===== src/rtl/sample_gather.sv =====
// sample_gather: serial-to-parallel collector that presents NB_IN samples as a parallel group with a one-cycle strobe.
// Optional macro SAMPLE_GATHER_SLIDING_EN switches from block groups to a sliding window over the latest NB_IN samples.
module sample_gather #(
   parameter int NB_IN     = 8,
   parameter int IN_WIDTH  = 16,
   parameter int CNT_WIDTH = $clog2(NB_IN + 1)
) (
   input  logic                 clk,
   input  logic                 areset,
   input  logic [IN_WIDTH-1:0]  sample_in,
   input  logic                 sample_in_en,
   input  logic                 flush,
   output logic [IN_WIDTH-1:0]  data_out [NB_IN],
   output logic                 data_out_en,
   output logic [CNT_WIDTH-1:0] fill_count
);

   localparam logic [CNT_WIDTH-1:0] CNT_ONE  = CNT_WIDTH'(1);
   localparam logic [CNT_WIDTH-1:0] CNT_LAST = CNT_WIDTH'(NB_IN - 1);
`ifdef SAMPLE_GATHER_SLIDING_EN
   localparam logic [CNT_WIDTH-1:0] CNT_FULL = CNT_WIDTH'(NB_IN);
`endif

   logic [NB_IN-1:0][IN_WIDTH-1:0] shift_reg;
   logic [NB_IN-1:0][IN_WIDTH-1:0] shift_next;
   logic [NB_IN-1:0][IN_WIDTH-1:0] data_reg;
   logic [CNT_WIDTH-1:0]           count_reg;
   logic [CNT_WIDTH-1:0]           count_next;
   logic                           strobe_reg;
   logic                           strobe_next;

   // Slot 0 holds the oldest sample; a new sample enters at slot NB_IN-1.
   genvar gi;
   generate
      for (gi = 0; gi < NB_IN; gi++) begin : g_slot
         if (gi < NB_IN - 1) begin : g_mid
            assign shift_next[gi] = sample_in_en ? shift_reg[gi+1] : shift_reg[gi];
         end else begin : g_newest
            assign shift_next[gi] = sample_in_en ? sample_in : shift_reg[gi];
         end
         assign data_out[gi] = data_reg[gi];
      end
   endgenerate

   // Flush wins over completion; a sample arriving with flush starts a new group.
   always_comb begin
      count_next  = count_reg;
      strobe_next = 1'b0;
      if (flush) begin
         count_next = sample_in_en ? CNT_ONE : '0;
      end else if (sample_in_en) begin
`ifdef SAMPLE_GATHER_SLIDING_EN
         if (count_reg >= CNT_LAST) begin
            strobe_next = 1'b1;
            count_next  = CNT_FULL;
         end else begin
            count_next = count_reg + CNT_ONE;
         end
`else
         if (count_reg == CNT_LAST) begin
            strobe_next = 1'b1;
            count_next  = '0;
         end else begin
            count_next = count_reg + CNT_ONE;
         end
`endif
      end
   end

   always_ff @(posedge clk or posedge areset) begin
      if (areset) begin
         shift_reg  <= '0;
         data_reg   <= '0;
         count_reg  <= '0;
         strobe_reg <= 1'b0;
      end else begin
         shift_reg  <= shift_next;
         count_reg  <= count_next;
         strobe_reg <= strobe_next;
         if (strobe_next) begin
            data_reg <= shift_next;
         end
      end
   end

   assign data_out_en = strobe_reg;
   assign fill_count  = count_reg;

endmodule


===== config.mk =====
export PLATFORM = asap7
export DESIGN_NAME = sample_gather
export DESIGN_NICKNAME = d
export VERILOG_FILES = /design/src/rtl/sample_gather.sv
export SDC_FILE = /design/constraint.sdc
export NUM_CORES = 1
export LEC_CHECK = 0
export ABC_AREA = 1
export BUFFER_PORTS_ARGS = -buffer_cell BUFx2_ASAP7_75t_R
export CORE_ASPECT_RATIO = 1.2
export CORE_UTILIZATION = 55
export CORNER = TC
export CTS_CLUSTER_SIZE = 24
export DETAILED_ROUTE_END_ITERATION = 10
export PLACE_DENSITY = 0.75
export SLEW_MARGIN = 30
export SYNTH_ARGS = -nofsm -noshare
export SYNTH_HDL_FRONTEND = slang
export SYNTH_SLANG_ARGS = --single-unit

===== constraint.sdc =====
# times in ps, capacitances in fF
create_clock -name clk -period 836 [get_ports clk]
set_input_delay 83.6 -clock clk [delete_from_list [all_inputs] [get_ports clk]]
set_output_delay 83.6 -clock clk [all_outputs]
set_load 2 [all_outputs]

==> impl_results.html, run 1 <==
<table>
<tr><th>Metric</th><th>Value</th></tr>
<tr><th colspan="2">Place</th></tr>
<tr><td>Placed Cells incl. Taps</td><td>1730</td></tr>
<tr><td>Routability Congestion</td><td>approximately 0.54</td></tr>
<tr><td>Number of buffer cells added on primary ports</td><td>about 150</td></tr>
<tr><td>Post-detailed-placement half-perimeter wirelength</td><td>2150 um</td></tr>
<tr><th colspan="2">Clock network</th></tr>
<tr><td>Post-CTS Setup Repair Bufs</td><td>0</td></tr>
<tr><td>CTS Root Buffer Type</td><td>BUFx4</td></tr>
<tr><td>H-Tree Depth</td><td>1</td></tr>
<tr><td>Clk sinks</td><td>261</td></tr>
<tr><td>Number of buffers inserted during clock tree synthesis</td><td>29</td></tr>
<tr><td>CTS tree</td><td>built</td></tr>
<tr><td>Clock transition at path regs</td><td>16 ps</td></tr>
<tr><td>Count of instances resized after the clock tree is built</td><td>0</td></tr>
<tr><td>Clock latency on the worst-skew pair</td><td>between 100 and 150 ps</td></tr>
<tr><td>Clock Path Buffers</td><td>3</td></tr>
<tr><th colspan="2">STA</th></tr>
<tr><td>Maximum clock frequency</td><td>2110 MHz</td></tr>
<tr><td>Worst relative slew slack</td><td>roughly a fifth</td></tr>
<tr><td>Slew at the pin closest to its max-slew limit</td><td>260 ps</td></tr>
<tr><td>Final Slew Violations</td><td>0</td></tr>
<tr><td>Unrepaired setup endpoints after global routing</td><td>no</td></tr>
<tr><td>Accumulated negative setup slack</td><td>0 ps</td></tr>
<tr><td>Total count of hold-check failures in the final report</td><td>0</td></tr>
<tr><td>Final worst-path cycle share</td><td>56.8%</td></tr>
<tr><td>Worst Clk Skew</td><td>7.97 ps</td></tr>
<tr><td>Worst hold slack</td><td>8.45 ps</td></tr>
<tr><td>Fin crit period</td><td>475 ps</td></tr>
<tr><td>Final-report setup violation count</td><td>0</td></tr>
<tr><th colspan="2">Floorplan</th></tr>
<tr><td>Placeable core region</td><td>325 um^2</td></tr>
<tr><td>Height of the die</td><td>21.8 um</td></tr>
<tr><td>Die Wd</td><td>18.5 um</td></tr>
<tr><td>Initial core utilization</td><td>55.3%</td></tr>
<tr><td>Row count</td><td>73</td></tr>
<tr><td>Area of the die</td><td>403 um^2</td></tr>
<tr><td>IO Pins</td><td>153</td></tr>
<tr><th colspan="2">Worst setup path</th></tr>
<tr><td>Worst Path Required</td><td>909 ps</td></tr>
<tr><td>Arrival @ worst endpoint</td><td>~550 ps</td></tr>
<tr><td>Largest fanout on the critical path</td><td>95</td></tr>
<tr><td>Category of the most critical setup path</td><td>primary input to register</td></tr>
<tr><td>Setup crit start kind</td><td>primary input</td></tr>
<tr><td>Worst reg2reg startpoint</td><td>fill_count[3]</td></tr>
<tr><td>Depth of the most critical reg-to-reg path</td><td>6</td></tr>
<tr><td>Category of the worst setup path capture point</td><td>register</td></tr>
<tr><td>Worst setup slack for register-to-register paths</td><td>391 ps</td></tr>
<tr><td>Reg2Reg Capture Point</td><td>data_out[114]</td></tr>
<tr><th colspan="2">Final layout</th></tr>
<tr><td>Commonest cells after routing, fill and taps aside</td><td>INVx1, DFFASRHQNx1, TIEHIx1, OAI21x1, BUFx2</td></tr>
<tr><td>Filler cell count in the final layout</td><td>1737</td></tr>
<tr><td>Final net count</td><td>roughly 1600</td></tr>
<tr><td>Most common library cell in the layout ignoring fill and taps</td><td>INVx1</td></tr>
<tr><td>Non-Filler Instances</td><td>1795</td></tr>
<tr><td>Area growth, synth to finish</td><td>18.0%</td></tr>
<tr><td>Number of diodes</td><td>0</td></tr>
<tr><td>Fraction of layout instances using a drive strength above 1</td><td>21.6%</td></tr>
<tr><th colspan="2">Synth</th></tr>
<tr><td>Netlist Area Pre-Place</td><td>180 um^2</td></tr>
<tr><td>Avg Cell Area, Syn</td><td>0.145 um^2</td></tr>
<tr><td>Gate count of the mapped netlist</td><td>around 1200</td></tr>
<tr><td>Number of unique standard cell types used by synthesis</td><td>20</td></tr>
<tr><td>Register bit total from synthesis</td><td>261</td></tr>
<tr><td>Sequential area share after synthesis</td><td>55.1%</td></tr>
<tr><td>Number of warnings issued by yosys</td><td>1</td></tr>
<tr><th colspan="2">Global routing</th></tr>
<tr><td>Leftover overflow at the end of global routing</td><td>0</td></tr>
<tr><td>Aggregate global-route resource usage</td><td>9.85%</td></tr>
<tr><td>Wire length of the first global-routing pass</td><td>~5300 um</td></tr>
<tr><td>Number of global-route vias before repair</td><td>~11000</td></tr>
<tr><td>Pin count of the biggest net entering global routing</td><td>171</td></tr>
<tr><th colspan="2">Power and ir drop</th></tr>
<tr><td>Power per Cell Area</td><td>3520 nW/um^2</td></tr>
<tr><td>Leakage power figure</td><td>154 nW</td></tr>
<tr><td>IR Drop Worst-Case VDD</td><td>1.94 mV</td></tr>
<tr><th colspan="2">Min path</th></tr>
<tr><td>Type of the worst min-delay path</td><td>primary input to async pin</td></tr>
<tr><th colspan="2">Drt</th></tr>
<tr><td>Average via count per standard cell</td><td>6.24</td></tr>
<tr><td>1st-iter DRT viols</td><td>between 200 and 250</td></tr>
<tr><td>Routed wire length per instance</td><td>1.85 um</td></tr>
<tr><td>Antenna Nets Post-Route</td><td>0</td></tr>
<tr><td>Total Routed Length</td><td>3320 um</td></tr>
<tr><td>Post-route DRC</td><td>0</td></tr>
<tr><td>Count of vias placed by the detailed router</td><td>11200</td></tr>
<tr><td>Number of optimization iterations in the first detailed-route pass</td><td>3</td></tr>
<tr><th colspan="2">Run status</th></tr>
<tr><td>Run status</td><td>finished, final reports clean</td></tr>
<tr><th colspan="2">Flow run</th></tr>
<tr><td>Max Cap Violations</td><td>0</td></tr>
</table>
how the worst max path moves through the flow:
| stage | to | start | slack (ps) | cells after the start |
|---|---|---|---|---|
| floorplan | data_out[0] | areset | 32 | 1 |
| finish | data_out[114] | sample_in_en | 361 | 7 |
| detailed placement | data_out[5] | sample_in_en | 417 | 5 |
| global route | data_out[118] | sample_in_en | 392 | 7 |
| CTS | data_out[114] | fill_count[3] | 486 | 4 |
| global placement | data_out[117] | sample_in_en | 418 | 5 |
critical path, stage by stage:
cell	delay [ps]
BUFx8	35
NAND3x1	118
BUFx10	55
BUFx24	34
BUFx24	35
OAI21x1	32
OAI21x1	15
power breakdown:
part	switching [mW]	leakage [nW]	internal, mW	total [mW]
clock	0.126	10.3	0.172	0.298
sequential	0.0168	39.9	0.287	0.304
combinational	0.0896	103	0.0534	0.143
final cells by class:
type | instances | area (um^2) | share of cell area [%]
Tie cell | 261 | 11.4 | 5.39
Multi-Input combinational cell | 528 | 56.0 | 26.4
Clock buffer | 52 | 7.77 | 3.67
Tap cell | 146 | 4.26 | 2.01
Sequential cell | 261 | 98.9 | 46.7
Timing Repair Buffer | 171 | 17.1 | 8.06
Inverter | 376 | 16.5 | 7.79
through the flow:
stage	setup WS [ps]	utilization [%]	total power, mW	area [um^2]
after floorplan	31.8	-	0.427	191
after global placement	418	61.4	0.447	199
after detailed placement	417	61.4	0.449	199
after CTS	486	63.8	0.745	207
after global routing	392	65.3	0.770	212
final	361	65.3	0.745	212
cell families (layout without fill, tap and decap cells):
| group | Yosys count | in the layout | share of synthesized area, % |
|---|---|---|---|
| buffers and inverters | 447 | 599 | 13.7 |
| XOR/XNOR | 1 | 1 | 0.0893 |
| AO/OA/AOI/OAI | 386 | 386 | 24.0 |
| other | 1 | 261 | 0.0243 |
| flip-flops | 261 | 261 | 55.1 |
| AND/OR/NAND/NOR | 141 | 141 | 7.05 |
synthesized netlist by cell type:
cell	number	share of area, %
AND2x2	1	0.049
AND3x1	1	0.049
AO21x1	1	0.049
BUFx12f	11	1.6
BUFx2	17	0.69
BUFx3	36	1.8
BUFx4f	2	0.13
BUFx6f	5	0.41
DFFASRHQNx1	261	55
INVx1	375	9.1
INVx2	1	0.032
NAND2x1	129	6.3
NAND2x2	2	0.16
NAND3x1	2	0.18
NOR2x1	5	0.24
NOR3x1	1	0.089
OA21x2	128	7.3
OAI21x1	257	17
TIEHIx1	1	0.024
XOR2x2	1	0.089
metal layers:
metal,GRT usage [%],wire length [um],vias up,share of wire [%]
M1,-,-,4193,-
M2,22.0,1170,6314,35
M3,21.4,1760,584,53
M4,2.58,308,105,9.3
M5,2.07,88,0,2.6
M6,0,0,0,0
M7,0,0,-,0
what timing repair did:
action,4_1_cts,5_1_grt
setup endpoints to repair,0,0
endpoints found under the hold margin,0,20
hold buffers,0,1
(Power assumes the default switching activity.)
==> run 2, diff against run 1 <==
--- a/config.mk
+++ b/config.mk
@@ -5,14 +5,14 @@
 export SDC_FILE = /design/constraint.sdc
 export NUM_CORES = 1
 export LEC_CHECK = 0
-export ABC_AREA = 1
+export ABC_AREA = 0
 export BUFFER_PORTS_ARGS = -buffer_cell BUFx2_ASAP7_75t_R
 export CORE_ASPECT_RATIO = 1.2
-export CORE_UTILIZATION = 55
+export CORE_UTILIZATION = 53
 export CORNER = TC
 export CTS_CLUSTER_SIZE = 24
 export DETAILED_ROUTE_END_ITERATION = 10
-export PLACE_DENSITY = 0.75
+export PLACE_DENSITY = 0.76
 export SLEW_MARGIN = 30
 export SYNTH_ARGS = -nofsm -noshare
 export SYNTH_HDL_FRONTEND = slang
==> constraint.sdc (replaced) <==
# times in ps, capacitances in fF
create_clock -name clk -period 410 [get_ports clk]
set_input_delay 41 -clock clk [delete_from_list [all_inputs] [get_ports clk]]
set_output_delay 41 -clock clk [all_outputs]
set_load 2 [all_outputs]
==> impl_results.html, run 2 <==
<table>
<tr><th>Metric</th><th>Value</th></tr>
<tr><th colspan="2">Worst setup path</th></tr>
<tr><td>Arrival @ worst endpoint</td><td>427 ps (-120 ps)</td></tr>
<tr><td>Category of the most critical setup path</td><td>register to register</td></tr>
<tr><td>Worst setup slack for register-to-register paths</td><td>72 ps (-320 ps)</td></tr>
<tr><td>Largest fanout on the critical path</td><td>128 (+35%)</td></tr>
<tr><td>Category of the worst setup path capture point</td><td>register</td></tr>
<tr><td>Setup crit start kind</td><td>register</td></tr>
<tr><td>Worst Path Required</td><td>499 ps (-410 ps)</td></tr>
<tr><th colspan="2">Place</th></tr>
<tr><td>Post-detailed-placement half-perimeter wirelength</td><td>1920 um (-10%)</td></tr>
<tr><td>Number of buffer cells added on primary ports</td><td>152 (unchanged)</td></tr>
<tr><td>Routability Congestion</td><td>0.532 (-0.82%)</td></tr>
<tr><td>Placed Cells incl. Taps</td><td>1530 (-12%)</td></tr>
<tr><th colspan="2">Final layout</th></tr>
<tr><td>Fraction of layout instances using a drive strength above 1</td><td>40.6% (+19 points)</td></tr>
<tr><td>Core Util, Final</td><td>65.1% (-0.18 points)</td></tr>
<tr><td>Non-Filler Instances</td><td>1634 (-9.0%)</td></tr>
<tr><td>Commonest cells after routing, fill and taps aside</td><td>DFFASRHQNx1, TIEHIx1, BUFx2, INVx1, AND2x2</td></tr>
<tr><td>Final net count</td><td>1497 (-9.2%)</td></tr>
<tr><td>Number of diodes</td><td>0 (unchanged)</td></tr>
<tr><td>Area growth, synth to finish</td><td>21.0%</td></tr>
<tr><th colspan="2">Floorplan</th></tr>
<tr><td>Initial core utilization</td><td>53.8% (-1.5 points)</td></tr>
<tr><td>Row count</td><td>70 (-4.1%)</td></tr>
<tr><td>Placeable core region</td><td>300 um^2 (-7.6%)</td></tr>
<tr><td>Die Wd</td><td>17.9 um (-3.0%)</td></tr>
<tr><td>IO Pins</td><td>153 (unchanged)</td></tr>
<tr><td>Area of the die</td><td>379 um^2 (-6.0%)</td></tr>
<tr><td>Height of the die</td><td>21.1 um (-3.1%)</td></tr>
<tr><th colspan="2">STA</th></tr>
<tr><td>Worst relative slew slack</td><td>3.01% (-16 points)</td></tr>
<tr><td>Slew at the pin closest to its max-slew limit</td><td>310 ps (+50.0 ps)</td></tr>
<tr><td>Final worst-path cycle share</td><td>82.5%</td></tr>
<tr><td>Final-report setup violation count</td><td>0 (unchanged)</td></tr>
<tr><td>Worst Clk Skew</td><td>10.1 ps (+2.12 ps)</td></tr>
<tr><td>Unrepaired setup endpoints after global routing</td><td>no</td></tr>
<tr><td>Final Slew Violations</td><td>0 (unchanged)</td></tr>
<tr><td>Accumulated negative setup slack</td><td>0 ps (unchanged)</td></tr>
<tr><td>Fin crit period</td><td>338 ps</td></tr>
<tr><td>Total count of hold-check failures in the final report</td><td>0 (unchanged)</td></tr>
<tr><td>Maximum clock frequency</td><td>2960 MHz</td></tr>
<tr><th colspan="2">Synth</th></tr>
<tr><td>Gate count of the mapped netlist</td><td>1025 (-17%)</td></tr>
<tr><td>Commonest cells in the netlist</td><td>DFFASRHQNx1, INVx1, AND2x2</td></tr>
<tr><td>Avg Cell Area, Syn</td><td>0.158 um^2 (+8.5%)</td></tr>
<tr><td>Netlist Area Pre-Place</td><td>161 um^2 (-10%)</td></tr>
<tr><td>Register bit total from synthesis</td><td>261 (unchanged)</td></tr>
<tr><td>Top FF cell, synth</td><td>DFFASRHQNx1</td></tr>
<tr><td>Number of warnings issued by yosys</td><td>1 (unchanged)</td></tr>
<tr><td>Post-synth top area cell</td><td>DFFASRHQNx1</td></tr>
<tr><td>Count leader, synth</td><td>DFFASRHQNx1</td></tr>
<tr><td>Number of unique standard cell types used by synthesis</td><td>21 (+5.0%)</td></tr>
<tr><td>Sequential area share after synthesis</td><td>61.3% (+6.2 points)</td></tr>
<tr><td>Share of the synthesized area in the top cell type</td><td>61.3% (+6.2 points)</td></tr>
<tr><td>Area contributors post-synth</td><td>DFFASRHQNx1, OA21x2, AND2x2</td></tr>
<tr><td>Synth async-reset ratio</td><td>100% (unchanged)</td></tr>
<tr><th colspan="2">Global routing</th></tr>
<tr><td>Leftover overflow at the end of global routing</td><td>0 (unchanged)</td></tr>
<tr><td>Wire length of the first global-routing pass</td><td>4840 um (-8.2%)</td></tr>
<tr><td>Aggregate global-route resource usage</td><td>9.58% (-0.27 points)</td></tr>
<tr><td>Number of global-route vias before repair</td><td>9505 (-9.7%)</td></tr>
<tr><td>Pin count of the biggest net entering global routing</td><td>146 (-15%)</td></tr>
<tr><th colspan="2">Clock network</th></tr>
<tr><td>Clock Path Buffers</td><td>3 (unchanged)</td></tr>
<tr><td>CTS tree</td><td>built</td></tr>
<tr><td>H-Tree Depth</td><td>1 (unchanged)</td></tr>
<tr><td>Clk sinks</td><td>261 (unchanged)</td></tr>
<tr><td>Number of buffers inserted during clock tree synthesis</td><td>29 (unchanged)</td></tr>
<tr><td>Post-CTS Setup Repair Bufs</td><td>0 (unchanged)</td></tr>
<tr><td>Clock latency on the worst-skew pair</td><td>102 ps (about the same)</td></tr>
<tr><td>Count of instances resized after the clock tree is built</td><td>0 (unchanged)</td></tr>
<tr><td>Count of hold buffers inserted by post-cts repair</td><td>55 (+55)</td></tr>
<tr><td>CTS Root Buffer Type</td><td>BUFx4</td></tr>
<tr><td>Clock transition at path regs</td><td>15 ps (about the same)</td></tr>
<tr><th colspan="2">Drt</th></tr>
<tr><td>Post-route DRC</td><td>0 (unchanged)</td></tr>
<tr><td>Count of vias placed by the detailed router</td><td>10000 (-11%)</td></tr>
<tr><td>Routed wire length per instance</td><td>1.84 um (-0.59%)</td></tr>
<tr><td>Antenna Nets Post-Route</td><td>0 (unchanged)</td></tr>
<tr><td>Number of optimization iterations in the first detailed-route pass</td><td>4 (+1)</td></tr>
<tr><td>1st-iter DRT viols</td><td>198 (-18%)</td></tr>
<tr><td>Average via count per standard cell</td><td>6.12 (-1.8%)</td></tr>
<tr><td>Total Routed Length</td><td>3010 um (-9.5%)</td></tr>
<tr><th colspan="2">Power and ir drop</th></tr>
<tr><td>Power per Cell Area</td><td>8700 nW/um^2 (+150%)</td></tr>
<tr><td>Total power consumption of the routed design</td><td>1.70 mW (+130%)</td></tr>
<tr><td>IR Drop Worst-Case VDD</td><td>3.59 mV (+85%)</td></tr>
<tr><td>Leakage power figure</td><td>136 nW (-12%)</td></tr>
<tr><th colspan="2">Min path</th></tr>
<tr><td>Type of the worst min-delay path</td><td>primary input to register</td></tr>
<tr><th colspan="2">Flow run</th></tr>
<tr><td>Max Cap Violations</td><td>0 (unchanged)</td></tr>
<tr><th colspan="2">Run status</th></tr>
<tr><td>Run status</td><td>finished, final reports clean</td></tr>
</table>
==> run 2: changes by cell type after synthesis, sizes merged, moves of 17 or more <==
cell,previous run,this run
AO21,1,129
AND2,1,129
NAND2,131,96
OR2,0,17
INV,376,185
OAI21,257,0
==> run 2: worst paths after layout <==
check	depth (start not counted)	endpoint	from
max in group asynchronous	6	data_out[113]	areset
worst max register to register	5	data_out[55]	fill_count[2]
worst min register to register	1	shift_reg[99]	shift_reg[99]
worst max-delay path	5	data_out[55]	fill_count[2]
worst min-delay path	5	fill_count[2]	flush
min in group asynchronous	5	shift_reg[105]	areset
==> run 2: worst max-delay path: stages, from the launching register on <==
cell,delay (ps)
DFFASRHQNx1,65
OR2x2,29
OR5x1,61
BUFx6f,57
AND2x2,52
AO21x2,26
==> run 2: routing by layer <==
layer  wire, um  part of all wire, %  track usage [%]  up-vias
M7            0                    0                0        -
M3         1560                   52             20.2      508
M1            -                    -                -     3755
M6            0                    0                0        0
M4          281                  9.3             2.81      115
M2         1090                   36             22.3     5627
M5           75                  2.5             1.71        0
==> run 2: kinds of logic after synthesis <==
group	Yosys count	synth area share, %
simple gates	262	14.2
flops	261	61.3
compound gates	258	16.0
buf+inv	241	8.31
xor+xnor	2	0.199
other cells	1	0.0271
==> run 2: final cells by class <==
class / instances / area, um^2
Tap cell: 140 / 4.08
Clock buffer: 47 / 6.47
Clock inverter: 1 / 0.0729
Sequential cell: 261 / 98.9
Tie cell: 261 / 11.4
Fill cell: 1586 / 105
Inverter: 185 / 8.28
Timing Repair Buffer: 217 / 17.0
Multi-Input combinational cell: 522 / 49.1
==> run 2: report_power, final <==
group          internal, mW  switching [mW]  leakage [nW]  total [mW]
clock network         0.287           0.247          8.38       0.533
registers             0.725          0.0438          45.1       0.769
logic                 0.197           0.199          82.2       0.397
total                  1.21           0.490           136        1.70
==> run 2: per-stage QoR <==
step	hold slack (ps)	setup WS (ps)	area (um^2)
floorplan	49.6	16.9	173
detailed placement	62.4	90.3	184
CTS	0.706	82.1	195
global placement	62.0	93.5	184
global route	2.49	69.1	195
finish	6.95	71.9	195
==> run 3, diff against run 2 <==
==> constraint.sdc (replaced) <==
# times in ps, capacitances in fF
create_clock -name clk -period 275 [get_ports clk]
set_input_delay 27.5 -clock clk [delete_from_list [all_inputs] [get_ports clk]]
set_output_delay 27.5 -clock clk [all_outputs]
set_load 2 [all_outputs]
==> impl_results.html, run 3 (synthesized netlist as in run 2, its figures left out) <==
<table>
<tr><th>Metric</th><th>Value</th></tr>
<tr><th colspan="2">Run status</th></tr>
<tr><td>Run status</td><td>complete, but fails checks</td></tr>
<tr><td>Violations in the final reports</td><td>hold timing</td></tr>
<tr><th colspan="2">Worst setup path</th></tr>
<tr><td>Arrival @ worst endpoint</td><td>355 ps (-72 ps)</td></tr>
<tr><td>Setup crit start kind</td><td>register</td></tr>
<tr><td>Depth of the most critical reg-to-reg path</td><td>6 (+1)</td></tr>
<tr><td>Worst Path Required</td><td>357 ps (-142 ps)</td></tr>
<tr><td>CP delay by family, top</td><td>buffers and inverters</td></tr>
<tr><td>Category of the worst setup path capture point</td><td>register</td></tr>
<tr><td>CP Depth</td><td>6 (+1)</td></tr>
<tr><td>Highest cell delay on the worst timing path</td><td>60 ps (-5 ps)</td></tr>
<tr><td>Cell at the slowest stage of the critical path</td><td>DFFASRHQNx1</td></tr>
<tr><td>Critical-path cell list</td><td>OR2x2, OR5x1, BUFx10, INVx8, BUFx24, AO21x2</td></tr>
<tr><td>Category of the most critical setup path</td><td>register to register</td></tr>
<tr><td>Count of buffering cells on the critical path with inverters included</td><td>3 (+2)</td></tr>
<tr><td>Largest fanout on the critical path</td><td>40 (-69%)</td></tr>
<tr><th colspan="2">Drt</th></tr>
<tr><td>Routed wire length per instance</td><td>1.87 um (+1.4%)</td></tr>
<tr><td>1st-iter DRT viols</td><td>268 (+35%)</td></tr>
<tr><td>Average via count per standard cell</td><td>6.16 (+0.53%)</td></tr>
<tr><td>Wire length on M4</td><td>341 um (+21%)</td></tr>
<tr><td>M2 Wirelength</td><td>1070 um (-1.2%)</td></tr>
<tr><td>Count of vias placed by the detailed router</td><td>10300 (+2.9%)</td></tr>
<tr><td>Total Routed Length</td><td>3120 um (+3.8%)</td></tr>
<tr><td>Antenna Nets Post-Route</td><td>0 (unchanged)</td></tr>
<tr><td>Post-route DRC</td><td>0 (unchanged)</td></tr>
<tr><td>Number of optimization iterations in the first detailed-route pass</td><td>4 (unchanged)</td></tr>
<tr><td>Top layer used by detailed routing</td><td>M5</td></tr>
<tr><td>Wire length on M3</td><td>1630 um (+4.0%)</td></tr>
<tr><th colspan="2">Clock network</th></tr>
<tr><td>Clock Path Buffers</td><td>3 (unchanged)</td></tr>
<tr><td>Clock latency on the worst-skew pair</td><td>102 ps (about the same)</td></tr>
<tr><td>Clk sinks</td><td>261 (unchanged)</td></tr>
<tr><td>CTS tree</td><td>built</td></tr>
<tr><td>H-Tree Depth</td><td>1 (unchanged)</td></tr>
<tr><td>CTS Root Buffer Type</td><td>BUFx4</td></tr>
<tr><td>Number of buffers inserted during clock tree synthesis</td><td>30 (+3.4%)</td></tr>
<tr><td>Clock transition at path regs</td><td>17 ps (about the same)</td></tr>
<tr><th colspan="2">STA</th></tr>
<tr><td>Worst relative slew slack</td><td>11.3% (+8.3 points)</td></tr>
<tr><td>Final Slew Violations</td><td>0 (unchanged)</td></tr>
<tr><td>Final-report setup violation count</td><td>0 (unchanged)</td></tr>
<tr><td>Total count of hold-check failures in the final report</td><td>4 (+4)</td></tr>
<tr><td>Worst Clk Skew</td><td>8.96 ps (-1.13 ps)</td></tr>
<tr><td>Final WS setup</td><td>1.79 ps (-70.1 ps)</td></tr>
<tr><td>Maximum clock frequency</td><td>3660 MHz (+24%)</td></tr>
<tr><td>Slew at the pin closest to its max-slew limit</td><td>284 ps (-26.5 ps)</td></tr>
<tr><td>Final worst-path cycle share</td><td>99.3% (+17 points)</td></tr>
<tr><td>Fin crit period</td><td>273 ps (-64.9 ps)</td></tr>
<tr><td>Unrepaired setup endpoints after global routing</td><td>yes</td></tr>
<tr><td>Worst hold slack</td><td>-2.76 ps (-9.71 ps)</td></tr>
<tr><td>Accumulated negative setup slack</td><td>0 ps (unchanged)</td></tr>
<tr><th colspan="2">Floorplan</th></tr>
<tr><td>Height of the die</td><td>21.1 um (unchanged)</td></tr>
<tr><td>Initial core utilization</td><td>53.8% (unchanged)</td></tr>
<tr><td>Area of the die</td><td>379 um^2 (unchanged)</td></tr>
<tr><td>Die Wd</td><td>17.9 um (unchanged)</td></tr>
<tr><td>IO Pins</td><td>153 (unchanged)</td></tr>
<tr><td>Placeable core region</td><td>300 um^2 (unchanged)</td></tr>
<tr><td>Row count</td><td>70 (unchanged)</td></tr>
<tr><th colspan="2">Place</th></tr>
<tr><td>Total placed instance area</td><td>187 um^2 (+1.3%)</td></tr>
<tr><td>Routability Congestion</td><td>0.541 (+1.6%)</td></tr>
<tr><td>Number of buffer cells added on primary ports</td><td>152 (unchanged)</td></tr>
<tr><td>Placed Cells incl. Taps</td><td>1546 (+1.0%)</td></tr>
<tr><td>Post-detailed-placement half-perimeter wirelength</td><td>2050 um (+6.7%)</td></tr>
<tr><td>Worst-case setup slack after placement</td><td>5.22 ps (-85.0 ps)</td></tr>
<tr><th colspan="2">Final layout</th></tr>
<tr><td>Non-Filler Instances</td><td>1672 (+2.3%)</td></tr>
<tr><td>Fraction of layout instances using a drive strength above 1</td><td>42.1% (+1.5 points)</td></tr>
<tr><td>Total non-filler cell area in the finished layout</td><td>201 um^2 (+2.8%)</td></tr>
<tr><td>Sequential standard cell area</td><td>98.9 um^2 (unchanged)</td></tr>
<tr><td>Footprint of the multi-input gates</td><td>49.1 um^2 (unchanged)</td></tr>
<tr><td>Area growth, synth to finish</td><td>24.3%</td></tr>
<tr><td>Filler cell count in the final layout</td><td>1528 (-3.7%)</td></tr>
<tr><td>Commonest cells after routing, fill and taps aside</td><td>DFFASRHQNx1, TIEHIx1, BUFx2, INVx1, AND2x2</td></tr>
<tr><td>Number of diodes</td><td>0 (unchanged)</td></tr>
<tr><td>Final net count</td><td>1533 (+2.4%)</td></tr>
<tr><td>Core Util, Final</td><td>66.9% (+1.8 points)</td></tr>
<tr><th colspan="2">Power and ir drop</th></tr>
<tr><td>IR Drop Worst-Case VDD</td><td>5.71 mV (+59%)</td></tr>
<tr><td>Total power consumption of the routed design</td><td>2.62 mW (+54%)</td></tr>
<tr><td>Leakage power figure</td><td>146 nW (+7.8%)</td></tr>
<tr><td>Power per Cell Area</td><td>13100 nW/um^2 (+50%)</td></tr>
<tr><th colspan="2">Min path</th></tr>
<tr><td>Type of the worst min-delay path</td><td>primary input to register</td></tr>
<tr><td>Hold Path Depth</td><td>4 (-1)</td></tr>
<tr><th colspan="2">Global routing</th></tr>
<tr><td>Pin count of the biggest net entering global routing</td><td>146 (unchanged)</td></tr>
<tr><td>Number of global-route vias before repair</td><td>9741 (+2.5%)</td></tr>
<tr><td>Aggregate global-route resource usage</td><td>9.86% (+0.27 points)</td></tr>
<tr><td>Wire length of the first global-routing pass</td><td>4930 um (+1.8%)</td></tr>
<tr><td>Leftover overflow at the end of global routing</td><td>0 (unchanged)</td></tr>
<tr><th colspan="2">Flow run</th></tr>
<tr><td>Max Cap Violations</td><td>0 (unchanged)</td></tr>
</table>
run 3: cell types whose count changed in the layout (fill, tap and decap cells not counted), sizes merged:
cell | previous run | this run
BUF | 264 | 302
CKINVDC | 0 | 1
INV | 186 | 185
run 3: routing by layer:
| metal | up-vias | track usage (%) |
|---|---|---|
| M4 | 93 | 2.62 |
| M3 | 635 | 21.1 |
| M1 | 3829 | - |
| M2 | 5735 | 22.7 |
| M5 | 0 | 1.84 |
| M7 | - | 0 |
| M6 | 0 | 0 |
run 3: area by class of cell:
class / count / share of cell area [%]
clock buffers: 50 / 3.67
clock inverters: 1 / 0.160
inverters: 185 / 4.16
multi-input cells: 522 / 24.4
flip-flops and latches: 261 / 49.3
well taps: 140 / 2.03
tie cells: 261 / 5.69
repair buffers: 252 / 10.6
run 3: power breakdown:
part	switching, mW	internal, mW	leakage (nW)
Combinational	0.301	0.302	91.4
Sequential	0.0653	1.08	45.1
Clock	0.379	0.497	9.81
Total	0.745	1.88	146
run 3: repair_timing:
action / 4_1_cts / 5_1_grt
setup buffers: 0 / 2
resized for setup: 2 / 14
hold buffers: 73 / 0
endpoints found under the hold margin: 123 / 0
setup endpoints to repair: 21 / 109
run 3: worst paths after layout:
check / startpoint / endpoint / slack, ps
worst max-delay path: fill_count[1] / data_out[98] / 2
worst min-delay path: sample_in_en / shift_reg[101] / -3
worst max register to register: fill_count[1] / data_out[98] / 2
worst min register to register: shift_reg[98] / shift_reg[98] / 62
max in group asynchronous: areset / shift_reg[11] / 179
min in group asynchronous: areset / shift_reg[78] / 15
run 3: worst register-to-register path, delay by kind of cell (launching register included):
family,cells,stage delay (ps)
AOI/OAI and AO/OA,1,35
DFF,1,60
and+or+nand+nor,2,76
buffers and inverters,3,82
